### config.mk
export PLATFORM = ihp-sg13g2
export DESIGN_NAME = object_grid_writer
export DESIGN_NICKNAME = d
export VERILOG_FILES = /design/src/rtl/object_grid_writer.sv
export SDC_FILE = /design/constraint.sdc
export NUM_CORES = 1
export LEC_CHECK = 0
export BUFFER_PORTS_ARGS = -buffer_cell sg13g2_buf_2
export CAP_MARGIN = 10
export CORE_MARGIN = 20
export CORE_UTILIZATION = 65
export CTS_BUF_LIST = sg13g2_buf_4 sg13g2_buf_8
export DETAILED_ROUTE_END_ITERATION = 16
export PLACE_DENSITY_LB_ADDON = 0.05
export REMOVE_ABC_BUFFERS = 1
export SLEW_MARGIN = 40
export SYNTH_ARGS = -nofsm -noshare
export SYNTH_HDL_FRONTEND = slang
export SYNTH_SLANG_ARGS = --single-unit
### constraint.sdc
create_clock -name clk_in -period 2.6 [get_ports clk_in]
set_input_delay 0.39 -clock clk_in [delete_from_list [all_inputs] [get_ports clk_in]]
set_output_delay 0.39 -clock clk_in [all_outputs]
set_load 0.01 [all_outputs]
### src/rtl/object_grid_writer.sv
// Kitchen object grid: one tile code per square, 1-cycle registered read port, and a
// valid/ready update queue whose entries only commit while vblank_in is high.
module object_grid_writer #(
    parameter int unsigned GRID_W     = 8,
    parameter int unsigned GRID_H     = 8,
    parameter int unsigned CODE_W     = 4,
    parameter int unsigned FIFO_DEPTH = 8,
    parameter int unsigned MAX_CODE   = 10,
    localparam int unsigned XW        = $clog2(GRID_W),
    localparam int unsigned YW        = $clog2(GRID_H),
    localparam int unsigned PW        = $clog2(FIFO_DEPTH) + 1
) (
    input  logic              clk_in,
    input  logic              rst_in_n,
    input  logic              upd_valid_in,
    output logic              upd_ready_out,
    input  logic [XW-1:0]     upd_x_in,
    input  logic [YW-1:0]     upd_y_in,
    input  logic [CODE_W-1:0] upd_code_in,
    input  logic              upd_clear_all_in,
    input  logic              vblank_in,
    input  logic [XW-1:0]     rd_x_in,
    input  logic [YW-1:0]     rd_y_in,
    output logic [CODE_W-1:0] rd_code_out,
    output logic [PW-1:0]     pending_out,
    output logic              busy_out,
    output logic [7:0]        err_count_out
);

    localparam int unsigned AW = $clog2(FIFO_DEPTH);
    localparam int unsigned NT = GRID_W * GRID_H;
    localparam int unsigned IW = $clog2(NT);
    localparam int unsigned DW = XW + YW + CODE_W;  // entry payload without the clear flag
    localparam int unsigned EW = DW + 1;

    typedef enum logic [1:0] {StIdle, StCommit, StClear} state_e;

    function automatic logic [IW-1:0] tile_idx(input logic [XW-1:0] x, input logic [YW-1:0] y);
        return IW'(32'(y) * GRID_W + 32'(x));
    endfunction

    function automatic logic xy_ok(input logic [XW-1:0] x, input logic [YW-1:0] y);
        return (32'(x) < GRID_W) && (32'(y) < GRID_H);
    endfunction

    // ---------------- update queue ----------------
    logic [EW-1:0] fifo_q [FIFO_DEPTH];
    logic [AW-1:0] wr_ptr_q, rd_ptr_q;
    logic [PW-1:0] count_q;
    logic          full, empty, push, pop;
    logic [EW-1:0] head;
    logic          head_clear;

    assign full       = (count_q == PW'(FIFO_DEPTH));
    assign empty      = (count_q == '0);
    assign push       = upd_valid_in && !full;
    assign head       = fifo_q[rd_ptr_q];
    assign head_clear = head[EW-1];

    always_ff @(posedge clk_in) begin
        if (push) begin
            fifo_q[wr_ptr_q] <= {upd_clear_all_in, upd_x_in, upd_y_in, upd_code_in};
        end
    end

    always_ff @(posedge clk_in or negedge rst_in_n) begin
        if (!rst_in_n) begin
            wr_ptr_q <= '0;
            rd_ptr_q <= '0;
            count_q  <= '0;
        end else begin
            if (push) wr_ptr_q <= wr_ptr_q + AW'(1);
            if (pop)  rd_ptr_q <= rd_ptr_q + AW'(1);
            unique case ({push, pop})
                2'b10:   count_q <= count_q + PW'(1);
                2'b01:   count_q <= count_q - PW'(1);
                default: count_q <= count_q;
            endcase
        end
    end

    assign upd_ready_out = !full;
    assign pending_out   = count_q;

    // ---------------- FSM ----------------
    state_e          state_q, state_d;
    logic [DW-1:0]   cur_q, cur_d;
    logic [IW-1:0]   idx_q, idx_d;
    logic [7:0]      err_q;
    logic [XW-1:0]   cur_x;
    logic [YW-1:0]   cur_y;
    logic [CODE_W-1:0] cur_code;
    logic            cur_legal;
    logic            tile_we, err_inc;
    logic [IW-1:0]   tile_wa;
    logic [CODE_W-1:0] tile_wd;

    assign cur_x     = cur_q[DW-1 -: XW];
    assign cur_y     = cur_q[YW+CODE_W-1 -: YW];
    assign cur_code  = cur_q[CODE_W-1:0];
    assign cur_legal = xy_ok(cur_x, cur_y) && (32'(cur_code) <= MAX_CODE);

    always_ff @(posedge clk_in or negedge rst_in_n) begin
        if (!rst_in_n) begin
            state_q <= StIdle;
            cur_q   <= '0;
            idx_q   <= '0;
        end else begin
            state_q <= state_d;
            cur_q   <= cur_d;
            idx_q   <= idx_d;
        end
    end

    // IDLE and COMMIT share the pop decision so commits run back-to-back.
    always_comb begin
        state_d = state_q;
        pop     = 1'b0;
        unique case (state_q)
            StIdle, StCommit: begin
                if (vblank_in && !empty) begin
                    pop     = 1'b1;
                    state_d = head_clear ? StClear : StCommit;
                end else begin
                    state_d = StIdle;
                end
            end
            StClear: begin
                if (vblank_in && idx_q == IW'(NT - 1)) state_d = StIdle;
            end
            default: state_d = StIdle;
        endcase
    end

    always_comb begin
        cur_d = pop ? head[DW-1:0] : cur_q;
        idx_d = idx_q;
        if (pop && head_clear) begin
            idx_d = '0;
        end else if (state_q == StClear && vblank_in) begin
            idx_d = idx_q + IW'(1);
        end
    end

    always_comb begin
        tile_we = 1'b0;
        tile_wa = idx_q;
        tile_wd = '0;
        err_inc = 1'b0;
        unique case (state_q)
            StCommit: begin
                tile_wa = tile_idx(cur_x, cur_y);
                if (cur_legal) begin
                    tile_we = 1'b1;
                    tile_wd = cur_code;
                end else begin
                    err_inc = 1'b1;
                end
            end
            StClear: tile_we = vblank_in;
            default: ;
        endcase
    end

    assign busy_out = (state_q != StIdle);

    always_ff @(posedge clk_in or negedge rst_in_n) begin
        if (!rst_in_n) begin
            err_q <= '0;
        end else if (err_inc && err_q != 8'hFF) begin
            err_q <= err_q + 8'd1;
        end
    end

    assign err_count_out = err_q;

    // ---------------- tile storage and read port ----------------
    logic [CODE_W-1:0] tiles_q [NT];
    logic [CODE_W-1:0] rd_code_q;
    logic              rd_ok;
    logic [IW-1:0]     rd_idx;

    assign rd_ok  = xy_ok(rd_x_in, rd_y_in);
    assign rd_idx = tile_idx(rd_x_in, rd_y_in);

    always_ff @(posedge clk_in or negedge rst_in_n) begin
        if (!rst_in_n) begin
            for (int i = 0; i < int'(NT); i++) tiles_q[i] <= '0;
        end else if (tile_we) begin
            tiles_q[tile_wa] <= tile_wd;
        end
    end

    // Reads sample pre-write contents, so a same-cycle write returns the old code.
    always_ff @(posedge clk_in or negedge rst_in_n) begin
        if (!rst_in_n) begin
            rd_code_q <= '0;
        end else begin
            rd_code_q <= rd_ok ? tiles_q[rd_idx] : '0;
        end
    end

    assign rd_code_out = rd_code_q;

endmodule

# Word level (Yosys, flattened, before mapping)
# Memory sizes are Yosys's and may differ from the RTL's.
# Index checks and enable logic that the tools add are counted.
[totals]
wordCells = 134
register_bits = 296
ramBits = 88
memories = 1
in_bits = 21
output_inout_bits = 18
[classes]
n_mux = 24
n_reduce_logical = 15
add_sub_neg = 8
n_bitwise = 2
n_eq_ne = 8
n_lt_le_gt_ge = 4
[memory_table]
columns = ["memory", "depth", "word_bits", "read_ports", "rd_clocked_by_memory_dff", "write_ports", "line_no", "rtl"]
rows = [
  ["fifo_q", 8, 11, 1, 0, 1, "47", "logic [EW-1:0] fifo_q [FIFO_DEPTH];"],
]
[op_table]
columns = ["operator", "count"]
rows = [
  ["256-bit bitwise mux", 1],
  ["4-bit binary-select mux with 6-bit select", 1],
  ["4-bit demux with 6-bit select", 1],
  ["4-bit two-way mux", 5],
  ["6-bit two-way mux", 3],
  ["7-bit greater-or-equal comparator (second input constant)", 2],
  ["6-bit inverter with 7-bit output", 2],
  ["6-bit by 3-bit adder with 6-bit output", 2],
  ["8-bit by 1-bit adder with 8-bit output (second input constant)", 1],
  ["8-bit != test (second input constant)", 1],
  ["4-bit case mux with 2 select lines", 1],
  ["1-bit logical AND", 7],
  ["7-bit by 1-bit less-than comparator with 1-bit output (second input constant)", 1],
  ["1-bit two-way mux", 7],
  ["3-bit by 1-bit adder with 3-bit output (second input constant)", 2],
  ["6-bit by 1-bit adder with 6-bit output (second input constant)", 1],
  ["6-bit equality test (second input constant)", 1],
  ["2-bit two-way mux", 3],
  ["2-bit nonzero test", 3],
  ["4-bit by 1-bit adder with 4-bit output (second input constant)", 1],
  ["2-bit by 1-bit equality test with 1-bit output (second input constant)", 2],
  ["2-bit equality test (second input constant)", 2],
  ["4-bit equality test (second input constant)", 1],
  ["4-bit <= comparator (second input constant)", 1],
  ["other kinds (8)", 9],
]

# Logic depth before layout (Yosys ltp)
[depth]
word_depth = 8
depth_mapped = 9
mapped_depth_nobuf = 5

# Least setup slack after synthesis
# OpenSTA, ideal clock, no wires.
[synth_path]
kind = "input port to flip-flop"
start = "in rd_x_in[2]"
end = "reg rd_code_q[1] (netlist: rd_code_out[1])"
arrival_time_ns = 1.355
setup_ns = 0.132
stages = 7
path_slack_ns = 1.113
n_path_buf = 3
t_required_ns = 2.468
cell_sequence = "buf_2 -> buf_4 -> buf_2 -> mux4_1 -> mux2_1 -> a22oi_1 -> nand4_1"
[synth_between]
elab_chain_cells = 5
[synth_lines]
columns = ["item", "line_no", "rtl"]
rows = [
  ["start, declared", "22", "input logic [XW-1:0] rd_x_in,"],
  ["6-bit by 3-bit adder with 6-bit output", "39", "return IW'(32'(y) * GRID_W + 32'(x));"],
  ["6-bit inverter with 7-bit output (not written as such)", "199", "rd_code_q <= rd_ok ? tiles_q[rd_idx] : '0;"],
  ["4-bit binary-select mux with 6-bit select", "199", ""],
  ["4-bit two-way mux (not written as such) (2 in series)", "199", ""],
  ["end signal, assigned", "199", ""],
  ["end, declared", "179", "logic [CODE_W-1:0] rd_code_q;"],
]
# No other way between the ends. The select of a mux whose other input is x is not followed.
# A chain may end at the register's enable or synchronous reset.

# Worst setup path in the final report
[layout_path]
start = "reg state_q[0]"
end = "reg tiles_q[137] (netlist name)"
[layout_between]
elab_chain_cells = 8
elab_cells_between_ends = 12
cone_classes = "order compare (2); eq/ne (2); mux (6); bitwise (1); reduce/logical (1)"
[layout_lines]
columns = ["item", "line_no", "rtl"]
rows = [
  ["start, declared", "86", "state_e state_q, state_d;"],
  ["start signal, assigned", "105", "state_q <= StIdle;"],
  ["start signal, assigned", "109", "state_q <= state_d;"],
  ["2-bit by 1-bit equality test with 1-bit output", "150", "unique case (state_q)"],
  ["6-bit two-way mux", "150", ""],
  ["6-bit inverter with 7-bit output (not written as such)", "190", "tiles_q[tile_wa] <= tile_wd;"],
  ["7-bit greater-or-equal comparator (not written as such) or 7-bit by 1-bit less-than comparator with 1-bit output (tied branches)", "190", ""],
  ["1-bit logical AND (not written as such)", "190", ""],
  ["4-bit two-way mux (not written as such)", "190", ""],
  ["4-bit demux with 6-bit select", "190", ""],
  ["256-bit bitwise mux", "190", ""],
  ["end signal, assigned by index", "190", ""],
  ["end, declared", "178", "logic [CODE_W-1:0] tiles_q [NT];"],
]
# Several ways; a longest one is shown, not always the timed one.

==> out/metrics.yaml <==
pwr:
  p_total_uw: 15400
  internal_power_uw: 12500
  power.share.switching_pct: 19.1
  p_seq_share_pct: 63.6
  power_density_nw_per_um2: 431
  ir_worst_vdd_uv: 6480
  p_sw_uw: 2940
  clockPowerShare_pct: 19.4
  pwr-share-comb_pct: 16.9
  p_leak_uw: 1.18
place:
  portBuffers: 38
  gp_congestion: 0.479
  place_hpwl_um: 41200
  preCtsSetupSlack_ns: 0.665
floorplanning:
  pin_count: 39
  die_y_um: 268
  core-area_sq_um: 50700
  design.die.area_sq_um: 71800
  start_util_pct: 66.6
  tap_cells: 0
  rows: 59
  die_w_um: 268
global_routing:
  grt_usage_pct: 9.89
  grt_pass1_vias: 11600
  grt_max_degree: 9
  grt_pass1_wl_um: 84100
  antenna_found_initial: 0
  overflow: 0
run_status:
  status: "complete, no violations"
cts:
  clock_path_buffers: 3
  cts.sinks: 384
  clk_latency_ns: 0.30
  cts_setup_buffers: 0
  cts_resized: 0
  htree_levels: 3
  holdBufCountCts: 0
  path_clk_slew_ns: 0.03
  cts_tree: "done"
  numCtsBuffers: 57
  cts_root_buf: "buf_8"
run:
  cap_violations: 0
drt:
  drt_pass1_iterations: 5
  wire_per_inst_um: 35.8
  drtIter0Drc: 529
  vias_per_cell: 6.89
  vias: 10500
  postRouteAntennaNets: 0
  wl_um: 54400
  drc_errors: 0
finish:
  nets: 1544
  mostFrequentLayoutCells: "397 x mux2_1, 384 x dfrbpq_1, 158 x buf_1"
  layout_commonest_cell: "mux2_1"
  diodes: 0
  final_util_pct: 70.5
  fillers: 2054
  drive_gt1_share_pct: 11.5
  area_growth_syn_to_layout_pct: 5.79
sta:
  setup_viol: 0
  finalHoldViolations: 0
  rsz0062_at_grt: "no"
  clock_skew_ns: 0.00800
  relSlewSlack_pct: 77.1
  max_freq_mhz: 534
  tightest_slew_ns: 0.574
  slew_violations: 0
  drv_fanout: 0
  period_minus_slack_ns: 1.87
  finalCritPeriodShare_pct: 72.0
  setup_ws_ns: 0.727
  fin_setup_tns_ns: 0
worst_setup_path:
  critPathKind: "reg2reg"
  reg2regPathDepth: 7
  critPathRequiredTime_ns: 2.78
  r2r_slack_ns: 0.73
  reg2reg_to: "tiles_q[137]"
  cp-start-kind: "flop"
  worst_ep_arrival_time_ns: 2.05
  cp-end-kind: "flop"
  cp_max_fo: 8
  r2r-start: "state_q[0]"
yosys:
  yosysWarnings: 1
  ys_types: 35
  ys_seq_elements: 384
  synth_ff_type: "dfrbpq_1"
  syn_inst: 1308
  synth_area_per_cell_sq_um: 25.8
  syn-cell-area_sq_um: 33800
  yosysSeqAreaShare_pct: 55.7
worst_hold_path:
  min_to: "wr_ptr_q[0]"
  worstHoldStart: "wr_ptr_q[0]"
  hold_path_depth: 1
  holdCritPathClass: "reg2reg"
per-stage QoR:
stage / instance area, sq um / hold slack [ns] / std cells
after floorplan: 32800 / 0.263 / 1260
after global placement: 34400 / 0.275 / 1464
after detailed placement: 34400 / 0.283 / 1464
after CTS: 35800 / 0.287 / 1521
after global routing: 35800 / 0.304 / 1521
final: 35800 / 0.286 / 1521
worst max-delay path, stage by stage (launching register included):
cell and delay, ns:
dfrbpq_1 0.21, nor2b_2 0.21, buf_1 0.18, mux2_1 0.22
a221oi_1 0.10, buf_1 0.41, nand2_2 0.23, mux2_1 0.18
worst max-delay path by stage:
| stage | startpoint | cells after the start | to |
|---|---|---|---|
| global route | state_q[0] | 7 | tiles_q[169] |
| CTS | state_q[0] | 7 | tiles_q[138] |
| detailed placement | rd_x_in[2] | 7 | rd_code_out[0] |
| global placement | rd_x_in[2] | 7 | rd_code_out[0] |
| floorplan | state_q[0] | 4 | tiles_q[103] |
| finish | state_q[0] | 7 | tiles_q[137] |
cells in the mapped netlist, types with 3 or more instances:
master / count / area [sq um]
nand2_2: 64 / 697
buf_1: 37 / 269
and2_1: 8 / 72.6
inv_1: 15 / 81.6
buf_2: 55 / 499
nand2b_1: 15 / 136
xor2_1: 6 / 87.1
nor3_2: 5 / 81.6
nor2b_1: 11 / 99.8
nand3_1: 20 / 181
a21oi_1: 15 / 136
a22oi_1: 4 / 43.4
nand4_1: 7 / 76.2
nand3b_1: 7 / 88.9
or3_1: 4 / 50.8
a221oi_1: 10 / 145
buf_4: 26 / 377
nor4_1: 3 / 32.7
mux2_1: 397 / 7200
o21ai_1: 15 / 136
xnor2_1: 14 / 203
buf_8: 15 / 354
nor2_1: 32 / 232
nor3_1: 15 / 136
nand2_1: 29 / 210
mux4_1: 82 / 3120
dfrbpq_1: 384 / 18800
area by class of cell:
type | count | area, sq um | area share [%]
inverters | 15 | 81.6 | 0.228
tie cells | 88 | 639 | 1.79
flip-flops and latches | 384 | 18800 | 52.6
repair buffers | 204 | 1570 | 4.39
clock buffers | 57 | 1340 | 3.76
multi-input cells | 773 | 13300 | 37.2
power by group through the flow:
stage / Clock, uW / Sequential, uW / Combinational, uW
after floorplan: 0 / 9850 / 1820
after global placement: 0 / 9870 / 2550
after detailed placement: 0 / 9900 / 2610
after CTS: 3020 / 9810 / 2630
after global routing: 3220 / 9890 / 2830
final: 2990 / 9800 / 2610
metal layers:
| metal | track usage [%] | wire [um] |
|---|---|---|
| Metal2 | 25.0 | 30100 |
| Metal3 | 15.4 | 23400 |
| Metal4 | 0.101 | 917 |
| Metal5 | 0 | 0 |
state kept, by name, summed over array words and instances (netlist names):
register,count
cur_q,10
err_count_out,8
fifo_q,88
idx_q,6
pending_out,4
rd_code_out,4
rd_ptr_q,3
state_q,2
tiles_q,256
wr_ptr_q,3
kinds of logic after synthesis:
family	Yosys count	synth area share [%]
buf+inv	150	4.94
compound gates	46	1.45
mux	479	30.6
flops	384	55.7
xor+xnor	20	0.859
simple gates	228	6.51
other cells	1	0.0215
No activity file was read; power rests on OpenSTA's default activity.
